==> src/rtl/dmem_port_arbiter_if.sv <==
// ---------------------------------------------------------------------------
// dmem_port_arbiter_if
//   Bundles the three buses around the DMEM arbiter: the core (MEM stage)
//   request port, the host loader/debug port, and the DMEM macro port, plus
//   the sticky halt flag.
//   modport master : the environment side (core, host, DMEM macro)
//   modport slave  : the arbiter side
// Signals
//   core_req/we/addr/wdata/be   core request        core_gnt/stall/rvalid/rdata
//   host_req/we/addr/wdata/be   host request        host_gnt/rvalid/rdata
//   mem_en/we/addr/wdata        DMEM drive          mem_rdata (sync read, +1 cycle)
//   halt                        sticky program-end flag
// ---------------------------------------------------------------------------
interface dmem_port_arbiter_if #(
    parameter int ADDR_W = 8
);
    logic              core_req;
    logic              core_we;
    logic [ADDR_W-1:0] core_addr;
    logic [31:0]       core_wdata;
    logic [3:0]        core_be;
    logic              core_gnt;
    logic              core_stall;
    logic              core_rvalid;
    logic [31:0]       core_rdata;

    logic              host_req;
    logic              host_we;
    logic [ADDR_W-1:0] host_addr;
    logic [31:0]       host_wdata;
    logic [3:0]        host_be;
    logic              host_gnt;
    logic              host_rvalid;
    logic [31:0]       host_rdata;

    logic              mem_en;
    logic [3:0]        mem_we;
    logic [ADDR_W-1:0] mem_addr;
    logic [31:0]       mem_wdata;
    logic [31:0]       mem_rdata;

    logic              halt;

    modport master (
        output core_req, core_we, core_addr, core_wdata, core_be,
        input  core_gnt, core_stall, core_rvalid, core_rdata,
        output host_req, host_we, host_addr, host_wdata, host_be,
        input  host_gnt, host_rvalid, host_rdata,
        input  mem_en, mem_we, mem_addr, mem_wdata,
        output mem_rdata,
        input  halt
    );

    modport slave (
        input  core_req, core_we, core_addr, core_wdata, core_be,
        output core_gnt, core_stall, core_rvalid, core_rdata,
        input  host_req, host_we, host_addr, host_wdata, host_be,
        output host_gnt, host_rvalid, host_rdata,
        output mem_en, mem_we, mem_addr, mem_wdata,
        input  mem_rdata,
        output halt
    );
endinterface

==> src/rtl/dmem_port_arbiter.sv <==
// ---------------------------------------------------------------------------
// dmem_port_arbiter
//   Shares a single-port, synchronous-read DMEM between the RV32I MEM stage
//   (core) and a host loader/debug port. The core normally wins; a host that
//   has been denied MAX_WAIT consecutive cycles is forced in for one cycle,
//   stalling the core. A full-word core store of HALT_MAGIC to the last DMEM
//   word raises a sticky halt, after which only the host is served.
// Ports
//   clk    rising-edge clock
//   rst_n  asynchronous reset, ACTIVE-HIGH despite the name (1 = in reset)
//   bus    dmem_port_arbiter_if.slave: core, host and DMEM buses plus halt
// ---------------------------------------------------------------------------
module dmem_port_arbiter #(
    parameter int          ADDR_W     = 8,
    parameter int          MAX_WAIT   = 4,
    parameter logic [31:0] HALT_MAGIC = 32'h0000FE23
) (
    input  logic                 clk,
    input  logic                 rst_n,
    dmem_port_arbiter_if.slave   bus
);
    localparam int WAIT_W = $clog2(MAX_WAIT + 1);
    localparam logic [WAIT_W-1:0] WAIT_MAX = WAIT_W'(MAX_WAIT);

    typedef enum logic [1:0] {
        RD_NONE,
        RD_CORE,
        RD_HOST
    } rd_owner_t;

    rd_owner_t         rd_owner;
    logic [WAIT_W-1:0] wait_cnt;
    logic              halt_q;
    logic              host_force;
    logic              host_gnt;
    logic              core_gnt;
    logic              halt_hit;

    // Grants are combinational. Both are suppressed while reset is held so
    // that no DMEM write can slip through during reset.
    assign host_force = (wait_cnt == WAIT_MAX) && bus.host_req;
    assign host_gnt   = bus.host_req && (host_force || !bus.core_req || halt_q) && !rst_n;
    assign core_gnt   = bus.core_req && !host_gnt && !halt_q && !rst_n;

    assign halt_hit = core_gnt && bus.core_we
                   && (bus.core_addr == {ADDR_W{1'b1}})
                   && (bus.core_be == 4'hF)
                   && (bus.core_wdata == HALT_MAGIC);

    // NOTE: every output of this block gets a default first, so no path leaves
    // a signal unassigned and no latch is inferred.
    always_comb begin
        bus.mem_en    = 1'b0;
        bus.mem_we    = 4'b0000;
        bus.mem_addr  = '0;
        bus.mem_wdata = '0;
        if (host_gnt) begin
            bus.mem_en    = 1'b1;
            bus.mem_we    = bus.host_we ? bus.host_be : 4'b0000;
            bus.mem_addr  = bus.host_addr;
            bus.mem_wdata = bus.host_wdata;
        end else if (core_gnt) begin
            bus.mem_en    = 1'b1;
            bus.mem_we    = bus.core_we ? bus.core_be : 4'b0000;
            bus.mem_addr  = bus.core_addr;
            bus.mem_wdata = bus.core_wdata;
        end
    end

    // Read-return tracking, host wait counter and sticky halt.
    // NOTE: non-blocking assignments make every register update from the
    // pre-edge values, independent of statement order.
    always_ff @(posedge clk or posedge rst_n) begin
        if (rst_n) begin
            rd_owner <= RD_NONE;
            wait_cnt <= '0;
            halt_q   <= 1'b0;
        end else begin
            if (core_gnt && !bus.core_we)
                rd_owner <= RD_CORE;
            else if (host_gnt && !bus.host_we)
                rd_owner <= RD_HOST;
            else
                rd_owner <= RD_NONE;

            if (bus.host_req && !host_gnt) begin
                if (wait_cnt != WAIT_MAX)
                    wait_cnt <= wait_cnt + 1'b1;
            end else begin
                wait_cnt <= '0;
            end

            if (halt_hit)
                halt_q <= 1'b1;
        end
    end

    assign bus.core_gnt    = core_gnt;
    assign bus.host_gnt    = host_gnt;
    assign bus.core_stall  = bus.core_req && !core_gnt;
    assign bus.core_rvalid = (rd_owner == RD_CORE);
    assign bus.host_rvalid = (rd_owner == RD_HOST);
    // Single read path from the macro; each side qualifies it with its rvalid.
    assign bus.core_rdata  = bus.mem_rdata;
    assign bus.host_rdata  = bus.mem_rdata;
    assign bus.halt        = halt_q;
endmodule

==> src/flat_wrapper.sv <==
// flat-port wrapper written by rule: the top's interface ports become plain ports
module dmem_port_arbiter_flat 
#(
    parameter int          ADDR_W     = 8,
    parameter int          MAX_WAIT   = 4,
    parameter logic [31:0] HALT_MAGIC = 32'h0000FE23
)
  (clk, rst_n, bus_core_req, bus_core_we, bus_core_addr, bus_core_wdata, bus_core_be, bus_core_gnt, bus_core_stall, bus_core_rvalid, bus_core_rdata, bus_host_req, bus_host_we, bus_host_addr, bus_host_wdata, bus_host_be, bus_host_gnt, bus_host_rvalid, bus_host_rdata, bus_mem_en, bus_mem_we, bus_mem_addr, bus_mem_wdata, bus_mem_rdata, bus_halt);
  dmem_port_arbiter_if #(.ADDR_W(ADDR_W)) bus_i ();
  input  logic clk;
  input  logic rst_n;
  input wire logic [$bits(bus_i.core_req)-1:0] bus_core_req;
  input wire logic [$bits(bus_i.core_we)-1:0] bus_core_we;
  input wire logic [$bits(bus_i.core_addr)-1:0] bus_core_addr;
  input wire logic [$bits(bus_i.core_wdata)-1:0] bus_core_wdata;
  input wire logic [$bits(bus_i.core_be)-1:0] bus_core_be;
  output wire logic [$bits(bus_i.core_gnt)-1:0] bus_core_gnt;
  output wire logic [$bits(bus_i.core_stall)-1:0] bus_core_stall;
  output wire logic [$bits(bus_i.core_rvalid)-1:0] bus_core_rvalid;
  output wire logic [$bits(bus_i.core_rdata)-1:0] bus_core_rdata;
  input wire logic [$bits(bus_i.host_req)-1:0] bus_host_req;
  input wire logic [$bits(bus_i.host_we)-1:0] bus_host_we;
  input wire logic [$bits(bus_i.host_addr)-1:0] bus_host_addr;
  input wire logic [$bits(bus_i.host_wdata)-1:0] bus_host_wdata;
  input wire logic [$bits(bus_i.host_be)-1:0] bus_host_be;
  output wire logic [$bits(bus_i.host_gnt)-1:0] bus_host_gnt;
  output wire logic [$bits(bus_i.host_rvalid)-1:0] bus_host_rvalid;
  output wire logic [$bits(bus_i.host_rdata)-1:0] bus_host_rdata;
  output wire logic [$bits(bus_i.mem_en)-1:0] bus_mem_en;
  output wire logic [$bits(bus_i.mem_we)-1:0] bus_mem_we;
  output wire logic [$bits(bus_i.mem_addr)-1:0] bus_mem_addr;
  output wire logic [$bits(bus_i.mem_wdata)-1:0] bus_mem_wdata;
  input wire logic [$bits(bus_i.mem_rdata)-1:0] bus_mem_rdata;
  output wire logic [$bits(bus_i.halt)-1:0] bus_halt;
  assign bus_i.core_req = bus_core_req;
  assign bus_i.core_we = bus_core_we;
  assign bus_i.core_addr = bus_core_addr;
  assign bus_i.core_wdata = bus_core_wdata;
  assign bus_i.core_be = bus_core_be;
  assign bus_core_gnt = bus_i.core_gnt;
  assign bus_core_stall = bus_i.core_stall;
  assign bus_core_rvalid = bus_i.core_rvalid;
  assign bus_core_rdata = bus_i.core_rdata;
  assign bus_i.host_req = bus_host_req;
  assign bus_i.host_we = bus_host_we;
  assign bus_i.host_addr = bus_host_addr;
  assign bus_i.host_wdata = bus_host_wdata;
  assign bus_i.host_be = bus_host_be;
  assign bus_host_gnt = bus_i.host_gnt;
  assign bus_host_rvalid = bus_i.host_rvalid;
  assign bus_host_rdata = bus_i.host_rdata;
  assign bus_mem_en = bus_i.mem_en;
  assign bus_mem_we = bus_i.mem_we;
  assign bus_mem_addr = bus_i.mem_addr;
  assign bus_mem_wdata = bus_i.mem_wdata;
  assign bus_i.mem_rdata = bus_mem_rdata;
  assign bus_halt = bus_i.halt;
  dmem_port_arbiter #(.ADDR_W(ADDR_W), .MAX_WAIT(MAX_WAIT), .HALT_MAGIC(HALT_MAGIC)) u_core (.clk(clk), .rst_n(rst_n), .bus(bus_i));
endmodule
==> config.mk <==
export PLATFORM = asap7
export DESIGN_NAME = dmem_port_arbiter_flat
export DESIGN_NICKNAME = d
export VERILOG_FILES = /design/src/rtl/dmem_port_arbiter_if.sv /design/src/rtl/dmem_port_arbiter.sv /design/src/flat_wrapper.sv
export SDC_FILE = /design/constraint.sdc
export NUM_CORES = 1
export LEC_CHECK = 0
export ABC_AREA = 1
export BUFFER_PORTS_ARGS = -buffer_cell BUFx2_ASAP7_75t_R
export CELL_PAD_IN_SITES_DETAIL_PLACEMENT = 1
export CELL_PAD_IN_SITES_GLOBAL_PLACEMENT = 1
export CORE_MARGIN = 1
export CORE_UTILIZATION = 21
export CORNER = TC
export CTS_BUF_LIST = BUFx8_ASAP7_75t_R
export DETAILED_ROUTE_END_ITERATION = 6
export GPL_TIMING_DRIVEN = 1
export MAX_ROUTING_LAYER = M5
export PLACE_DENSITY_LB_ADDON = 0.1
export SYNTH_ARGS = -nofsm -noshare
export SYNTH_HDL_FRONTEND = slang
export SYNTH_SLANG_ARGS = --single-unit
==> constraint.sdc <==
# times in ps, capacitances in fF
create_clock -name clk -period 581 [get_ports clk]
set_input_delay 58.1 -clock clk [delete_from_list [all_inputs] [get_ports clk]]
set_output_delay 58.1 -clock clk [all_outputs]
set_load 0.5 [all_outputs]
==> results of run 1 <==
-- path summary, 6_finish.rpt --
| check | start | endpoint | slack, ps | cells past startpoint |
|---|---|---|---|---|
| min reg2reg | u_core.bus.halt | u_core.bus.halt | 60 | 1 |
| max reg2reg | u_core.wait_cnt[0] | u_core.rd_owner[0] | 311 | 6 |
| max | u_core.wait_cnt[0] | bus_mem_wdata[13] | 196 | 7 |
| min in group clk | bus_host_we | u_core.rd_owner[1] | 32 | 2 |
| max in group asynchronous | rst_n | u_core.bus.halt | 546 | 2 |
| min | rst_n | u_core.rd_owner[1] | 23 | 2 |
-- power breakdown --
group | internal [W] | total [W] | switching [W]
clock | 0.0000174 | 0.0000222 | 0.00000483
combinational | 0.0000164 | 0.0000278 | 0.0000114
sequential | 0.00000865 | 0.00000905 | 0.000000396
total | 0.0000424 | 0.0000591 | 0.0000166
-- cell families after synthesis --
logic type	after synthesis	synth area share
AOI/OAI and AO/OA	47	0.302
DFF	6	0.109
buffers and inverters	86	0.285
and+or+nand+nor	65	0.293
xor gates and xnor gates	1	0.00772
other	1	0.00211
-- cells in the mapped netlist --
library cell  number
NAND3x1            1
NAND2x2            2
AO22x2             9
OAI21x1            1
NOR3x1             2
AOI21x1            1
XOR2x2             1
AO22x1            31
NOR2x1            22
AO21x1             1
BUFx3              1
NAND2x1           26
TIEHIx1            1
DFFASRHQNx1        6
OAI22x1            4
AND4x1             1
INVx1             12
AND2x4             1
BUFx2             72
INVx2              1
AND2x2            10
-- stage by stage --
stage | cell area [µm²] | hold WS (ps) | utilization | std cells
floorplan | 21.0 | 45.6 | - | 211
global placement | 28.3 | 59.2 | 0.295 | 355
detailed placement | 28.3 | 60.4 | 0.295 | 355
CTS | 28.9 | 23.1 | 0.301 | 358
global route | 28.9 | 24.5 | 0.301 | 358
finish | 28.9 | 23.0 | 0.301 | 358
-- flip-flops by register name (all words and copies together) (netlist names) --
register         cells
u_core.rd_owner      2
u_core.bus.halt      1
u_core.wait_cnt      3
-- layout make-up --
cell class / count / area (µm²) / share of cell area
multi-input combinational: 113 / 12.5 / 0.434
timing repair buffer: 145 / 10.6 / 0.367
sequential: 6 / 2.27 / 0.0788
tap: 72 / 2.10 / 0.0727
clock buffer: 3 / 0.525 / 0.0182
inverter: 13 / 0.583 / 0.0202
tie: 6 / 0.262 / 0.00909
-- routing by layer --
metal	vias to the layer above	routed length [µm]	global-route usage
M1	781	-	-
M2	841	214	0.0993
M3	187	225	0.0864
M4	152	114	0.0495
M5	0	98	0.0399
M6	0	0	-
M7	-	0	-
-- critical path: cells and delay by family (launching register included) --
family          cells  cell delay (ps)
compound gates      2               81
buf+inv             2               75
flops               1               67
simple gates        3               57
==> flow_summary_export.csv, run 1 <==
group,metric,value,unit
synthesis,synth_top_area_share,0.253,
synthesis,ys_ff_latch,6,
floorplan,core,96.1,µm²
finish,drive_above_1_share,0.601,
finish,final_common_cell,"BUFx2",
synthesis,ys_types,21,
floorplan,io_pins,241,
sta,relSlewSlack,0.592,
worst_setup_path,cp-end-kind,"output port",
finish,area_delta_synth_final,39.0,%
synthesis,yosys_warnings,1,
clock_network,ctsResizeCount,0,
clock_network,cts_hold_buf,0,
routing,routed_via_density,5.48,
sta,finalSetupViolCount,0,
clock_network,path_clk_slew,9,ps
worst_setup_path,slowest_stage,"DFFASRHQNx1",
synthesis,syn_area,20.8,µm²
routing,drt_wl_total,652,µm
synthesis,syn_inst,206,
sta,slew_violations,0,
worst_setup_path,start_kind,"flip-flop",
sta,setup_tns,0,ps
sta,period_share,0.663,
grt,overflow,0,
clock_network,clk_latency,41,ps
clock_network,cts-htree-levels,1,
clock_network,cts_buffers,3,
routing,wl_per_cell,1.82,µm
power,p_leak,23.3,nW
synthesis,ys_seq_area_frac,0.109,
place,io_buffers,144,
power,ir_worst_vdd,0.00137,V
clock_network,cts_sinks,6,
routing,vias,1961,
sta,hold_violations,0,
worst_setup_path,cp_common_cell,"NAND2x2",
floorplan,die_w,11.9,µm
synthesis,avgSynthCellArea,0.101,µm²
sta,fmax,2590,MHz
worst_setup_path,cp_data_required_time,523,ps
worst_setup_path,path_class,"flip-flop to output port",
job,drv_cap,0,
floorplan,die-area,143,µm²
clock_network,clockBufferDepth,2,
power,power_density,2050,nW/µm²
worst_setup_path,path_max_fanout,29,
synthesis,synth_top_cell_by_area,"BUFx2",
place,dp_slack,229,ps
routing,ant_nets,0,
sta,worst_pin_slew,131,ps
worst_setup_path,critical_path.cell_chain,"AND2x4, NAND2x2, NAND2x2, AOI21x1, BUFx3, AO22x1, BUFx2",
worst_setup_path,arrival,327,ps
sta,skew,0.482,ps
finish,diodes,0,
min_path,hold_class,"input pin to async pin",
place,gp_congestion,0.579,
clock_network,post-cts-setup-buffers,0,
grt,grt_pass1_vias,2208,
worst_setup_path,max_stage_delay,67,ps
status,status,"completed",
clock_network,cts_tree,"built",
grt,grt_pass1_wl,977,µm
synthesis,synth_area_leaders,"BUFx2 (25%), AO22x1 (20%), NAND2x1 (11%)",
routing,first_iter_violations,21,
floorplan,die_h,11.9,µm
clock_network,cts_root_buf,"BUFx8",
floorplan,start_util,0.216,
sta,period_needed,385,ps
power,report.power.total,0.0000591,W
finish,fin_nets,414,
sta,fin_ws,196,ps
routing,drc,0,
routing,dr.pass1.iters,2,
grt,grt_max_degree,43,
grt,grt_use_total,0.0709,
floorplan,fp-row-count,36,
finish,layout_common_cells,"BUFx2 (144), AO22x1 (31), NAND2x1 (26), NOR2x1 (22), INVx1 (12)",
place,hpwl,586,µm
sta,rsz0062_at_grt,"false",
finish,fillers,625,
Note: power is estimated with default switching activity, not from simulation.
==> inputs of run 2 (changes only) <==
--- a/config.mk
+++ b/config.mk
@@ -10,7 +10,7 @@
 export CELL_PAD_IN_SITES_DETAIL_PLACEMENT = 1
 export CELL_PAD_IN_SITES_GLOBAL_PLACEMENT = 1
 export CORE_MARGIN = 1
-export CORE_UTILIZATION = 21
+export CORE_UTILIZATION = 20
 export CORNER = TC
 export CTS_BUF_LIST = BUFx8_ASAP7_75t_R
 export DETAILED_ROUTE_END_ITERATION = 6
==> constraint.sdc (replaced) <==
# times in ps, capacitances in fF
create_clock -name clk -period 356 [get_ports clk]
set_input_delay 35.6 -clock clk [delete_from_list [all_inputs] [get_ports clk]]
set_output_delay 35.6 -clock clk [all_outputs]
set_load 0.5 [all_outputs]
==> flow_summary_export.csv, run 2 (synthesized netlist as in run 1, its figures left out) <==
group,metric,value,unit
clock_network,cts_tree,"built",
finish,area_delta_synth_final,39.7,%
finish,largest_reg_flops,3,
sta,slew_violations,0,
power,p_leak,23.4,nW
clock_network,clk_latency,41,ps
finish,regArea,2.27,µm²
clock_network,cts_root_buf,"BUFx8",
floorplan,die_w,12.2,µm
grt,grt_max_degree,43,
sta,period_share,0.972,
sta,skew,0.681,ps
sta,relSlewSlack,0.688,
floorplan,fp-row-count,37,
grt,grt.m4_usage,0.0489,
routing,vias,2038,
floorplan,die_h,12.2,µm
worst_setup_path,reg2reg_from,"u_core.wait_cnt[0]",
sta,fmax,2890,MHz
worst_setup_path,path_class,"flip-flop to output port",
finish,layout_common_cells,"BUFx2 (144), AO22x1 (31), NAND2x1 (26), NOR2x1 (22), INVx1 (12)",
sta,finalSetupViolCount,0,
sta,setup_tns,0,ps
clock_network,cts_buffers,3,
clock_network,clockBufferDepth,2,
finish,final_common_cell,"BUFx2",
finish,utilization,0.286,
routing,first_iter_violations,42,
grt,grtUsagem3,0.0845,
sta,worst_pin_slew,99.9,ps
routing,drc,0,
sta,rsz0062_at_grt,"false",
worst_setup_path,regToRegSetupSlack,110,ps
worst_setup_path,path_max_fanout,41,
clock_network,cts_hold_buf,0,
clock_network,cts_sinks,6,
place,hpwl,612,µm
clock_network,cts-htree-levels,1,
clock_network,path_clk_slew,9,ps
power,ir_worst_vdd,0.00139,V
place,io_buffers,144,
finish,fin_area,29.0,µm²
clock_network,ctsResizeCount,0,
worst_setup_path,cp_data_required_time,320,ps
grt,grt.busiest_layer,"M2",
job,drv_cap,0,
grt,grt_pass1_wl,1060,µm
floorplan,die-area,149,µm²
finish,largest_register,"u_core.wait_cnt",
finish,diodes,0,
grt,grt_pass1_vias,2229,
sta,hold_violations,0,
place,place_area,28.5,µm²
power,power_density,3340,nW/µm²
min_path,hold_class,"input pin to async pin",
finish,fillers,644,
place,gp_congestion,0.608,
finish,final_cells,361,
place,placed_cells,358,
clock_network,post-cts-setup-buffers,0,
worst_setup_path,r2r_end,"u_core.bus.halt",
floorplan,start_util,0.205,
grt,grt_use_total,0.0725,
floorplan,core,101,µm²
worst_setup_path,arrival,310,ps
grt,grt.m2_usage,0.107,
routing,dr.pass1.iters,2,
finish,multi_input_area,12.5,µm²
finish,fin_nets,415,
worst_setup_path,cp-end-kind,"output port",
worst_setup_path,reg2reg_depth,7,
floorplan,io_pins,241,
worst_setup_path,start_kind,"flip-flop",
sta,hold_ws,0.170,ps
routing,drt_wl_total,695,µm
grt,overflow,0,
routing,wl_per_cell,1.93,µm
status,status,"completed",
sta,period_needed,346,ps
finish,drive_above_1_share,0.603,
routing,routed_via_density,5.65,
routing,ant_nets,0,
==> run 2: critical path, cell delays in order, from the launching register on <==
cell and delay, ps:
DFFASRHQNx1 69, AND2x2 36, NAND2x2 18, AND2x2 25, BUFx3 42, AO22x1 42, BUFx2 20
==> run 2: worst max path at each step <==
stage / endpoint / start / slack (ps)
global placement: bus_mem_wdata[1] / u_core.bus.halt / 66
global route: bus_mem_addr[0] / u_core.bus.halt / 0.8
CTS: bus_mem_wdata[9] / u_core.bus.halt / 17
floorplan: bus_core_stall / u_core.wait_cnt[0] / 110
finish: bus_mem_wdata[9] / u_core.bus.halt / 10
detailed placement: bus_mem_addr[5] / u_core.bus.halt / 62
==> run 2: power breakdown <==
group	internal, W	total, W	leakage, nW	switching (W)
clock network	0.0000284	0.0000362	0.716	0.00000786
registers	0.0000141	0.0000148	0.956	0.000000646
logic	0.0000270	0.0000458	21.7	0.0000189
==> run 2: per-layer routing <==
layer	vias to the layer above	wire [µm]	share of wire
M5	0	96	0.14
M6	0	0	0
M3	181	242	0.35
M7	-	0	0
M2	902	243	0.35
M4	172	112	0.16
M1	783	-	-
==> run 2: through the flow <==
step	worst slack, ps	total power (W)
2_1_floorplan	110	0.0000442
3_3_place_gp	66.1	0.0000617
3_5_place_dp	61.5	0.0000614
4_1_cts	16.6	0.0000979
5_1_grt	0.795	0.000101
6_report	10.1	0.0000968
==> run 2: layout make-up <==
type	count	share of cell area
clock buffer	3	0.0181
inverter	13	0.0201
multi-input combinational	113	0.432
sequential	6	0.0784
tap	74	0.0744
tie	6	0.00905
timing repair buffer	146	0.368
==> inputs of run 3 (changes only) <==
--- a/config.mk
+++ b/config.mk
@@ -8,12 +8,13 @@
 export ABC_AREA = 1
 export BUFFER_PORTS_ARGS = -buffer_cell BUFx2_ASAP7_75t_R
 export CELL_PAD_IN_SITES_DETAIL_PLACEMENT = 1
-export CELL_PAD_IN_SITES_GLOBAL_PLACEMENT = 1
+export CELL_PAD_IN_SITES_GLOBAL_PLACEMENT = 2
 export CORE_MARGIN = 1
-export CORE_UTILIZATION = 20
+export CORE_UTILIZATION = 14
 export CORNER = TC
 export CTS_BUF_LIST = BUFx8_ASAP7_75t_R
 export DETAILED_ROUTE_END_ITERATION = 6
+export GPL_ROUTABILITY_DRIVEN = 0
 export GPL_TIMING_DRIVEN = 1
 export MAX_ROUTING_LAYER = M5
 export PLACE_DENSITY_LB_ADDON = 0.1
==> flow_summary_export.csv, run 3 (synthesized netlist as in run 1, its figures left out) <==
group,metric,value,unit
sta,period_share,0.947,
power,power_density,3290,nW/µm²
finish,fillers,794,
worst_setup_path,cpLargestDelayFamily,"simple AND/OR/NAND/NOR gates",
power,p_leak,23.7,nW
clock_network,post-cts-setup-buffers,0,
worst_setup_path,start_kind,"flip-flop",
floorplan,core,144,µm²
power,p_sw,0.0000276,W
clock_network,cts_tree,"built",
place,dp_slack,60.2,ps
clock_network,clockBufferDepth,2,
power,ir_worst_vdd,0.00113,V
sta,fin_ws,18.9,ps
finish,largest_reg_flops,3,
sta,setup_tns,0,ps
finish,diodes,0,
worst_setup_path,critical_path.cell_chain,"AND2x2, NAND2x2, AND2x2, BUFx6f, AO22x1, BUFx2",
routing,vias,2015,
floorplan,die_h,14.2,µm
routing,wl_per_cell,2.01,µm
sta,relSlewSlack,0.789,
finish,layout_common_cells,"BUFx2 (144), AO22x1 (31), NAND2x1 (26), NOR2x1 (22), INVx1 (12)",
clock_network,ctsResizeCount,0,
finish,largest_register,"u_core.wait_cnt",
place,hpwl,676,µm
floorplan,io_pins,241,
worst_setup_path,path_class,"flip-flop to output port",
finish,fin_nets,416,
clock_network,cts_hold_buf,0,
grt,grt_pass1_vias,2163,
finish,fin_area,29.6,µm²
power,combPwrFrac,0.474,
worst_setup_path,cp_common_cell,"AND2x2",
worst_setup_path,max_stage_delay,69,ps
min_path,hold_class,"input pin to async pin",
worst_setup_path,reg2reg_depth,7,
routing,routed_via_density,5.36,
place,io_buffers,144,
worst_setup_path,path_max_fanout,29,
clock_network,clk_latency,41,ps
finish,area_delta_synth_final,42.3,%
routing,dr.pass1.iters,2,
job,drv_cap,0,
routing,drt_wl_total,757,µm
worst_setup_path,cp_data_required_time,320,ps
sta,worst_pin_slew,67.7,ps
finish,drive_above_1_share,0.604,
grt,grt_max_degree,30,
power,report.power.total,0.0000972,W
finish,final_common_cell,"BUFx2",
floorplan,die_w,14.2,µm
sta,slew_violations,0,
routing,first_iter_violations,22,
routing,ant_nets,0,
power,power_frac_seq,0.152,
sta,period_needed,337,ps
clock_network,path_clk_slew,10,ps
grt,grt_pass1_wl,1100,µm
sta,fmax,2970,MHz
worst_setup_path,slowest_stage,"DFFASRHQNx1",
grt,grt_use_total,0.0577,
sta,rsz0062_at_grt,"false",
clock_network,cts_root_buf,"BUFx8",
floorplan,start_util,0.144,
clock_network,cts_buffers,3,
sta,finalSetupViolCount,0,
finish,utilization,0.205,
worst_setup_path,arrival,302,ps
worst_setup_path,cp-end-kind,"output port",
place,place_area,29.0,µm²
worst_setup_path,reg2reg_from,"u_core.wait_cnt[0]",
routing,drc,0,
power,p_int,0.0000696,W
grt,overflow,0,
worst_setup_path,r2r_end,"u_core.bus.halt",
clock_network,cts_sinks,6,
floorplan,fp-row-count,44,
clock_network,cts-htree-levels,1,
status,status,"completed",
power,p_clk_frac,0.374,
power,p_sw_frac,0.284,
worst_setup_path,regToRegSetupSlack,131,ps
sta,hold_violations,0,
worst_setup_path,crit_buf_inv,2,
floorplan,die-area,201,µm²
sta,skew,0.602,ps
==> run 3: cell count changes in the layout (fill, tap and decap cells not counted) <==
| cell | previous run | this run |
|---|---|---|
| BUFx6f | 0 | 1 |
==> run 3: power by group through the flow <==
| stage | Combinational, W | Sequential, W | Clock, W |
|---|---|---|---|
| 6_report | 0.0000461 | 0.0000148 | 0.0000363 |
| 5_1_grt | 0.0000491 | 0.0000148 | 0.0000375 |
| 4_1_cts | 0.0000471 | 0.0000148 | 0.0000371 |
| 3_5_place_dp | 0.0000469 | 0.0000150 | 0 |
| 3_3_place_gp | 0.0000473 | 0.0000150 | 0 |
| 2_1_floorplan | 0.0000293 | 0.0000149 | 0 |
==> run 3: through the flow <==
step / instances / hold WS (ps)
4_1_cts: 376 / 1.88
3_3_place_gp: 373 / 44.6
6_report: 376 / 0.734
5_1_grt: 376 / 2.92
2_1_floorplan: 211 / 23.1
3_5_place_dp: 373 / 44.6
==> run 3: layout make-up <==
cell class	instances	area (µm²)	share of cell area
timing repair buffer	147	10.8	0.366
sequential	6	2.27	0.0769
tap	88	2.57	0.0868
inverter	13	0.583	0.0197
multi-input combinational	113	12.5	0.424
tie	6	0.262	0.00888
clock buffer	3	0.525	0.0178
==> run 3: layer usage <==
metal	global-route usage	up-vias	routed length (µm)
M1	-	785	-
M2	0.0836	892	258
M3	0.0762	182	286
M4	0.0346	156	118
M5	0.0265	0	93
M6	-	0	0
M7	-	-	0
==> run 3: how the worst max path moves through the flow <==
stage	slack (ps)	startpoint	cells past startpoint	to
floorplan	110	u_core.wait_cnt[0]	6	bus_core_stall
global placement	60	u_core.bus.halt	6	bus_mem_wdata[5]
detailed placement	60	u_core.bus.halt	6	bus_mem_wdata[18]
CTS	14	u_core.bus.halt	6	bus_mem_wdata[15]
global route	3	u_core.bus.halt	6	bus_mem_wdata[15]
finish	19	u_core.bus.halt	6	bus_mem_wdata[15]
==> run 3: worst register-to-register path, stage by stage, from the launching register on <==
cell and delay, ps:
DFFASRHQNx1 68, AND2x4 31, NAND2x2 14, NAND2x2 13, AOI21x1 19, BUFx3 33
NAND2x1 15, OAI21x1 14
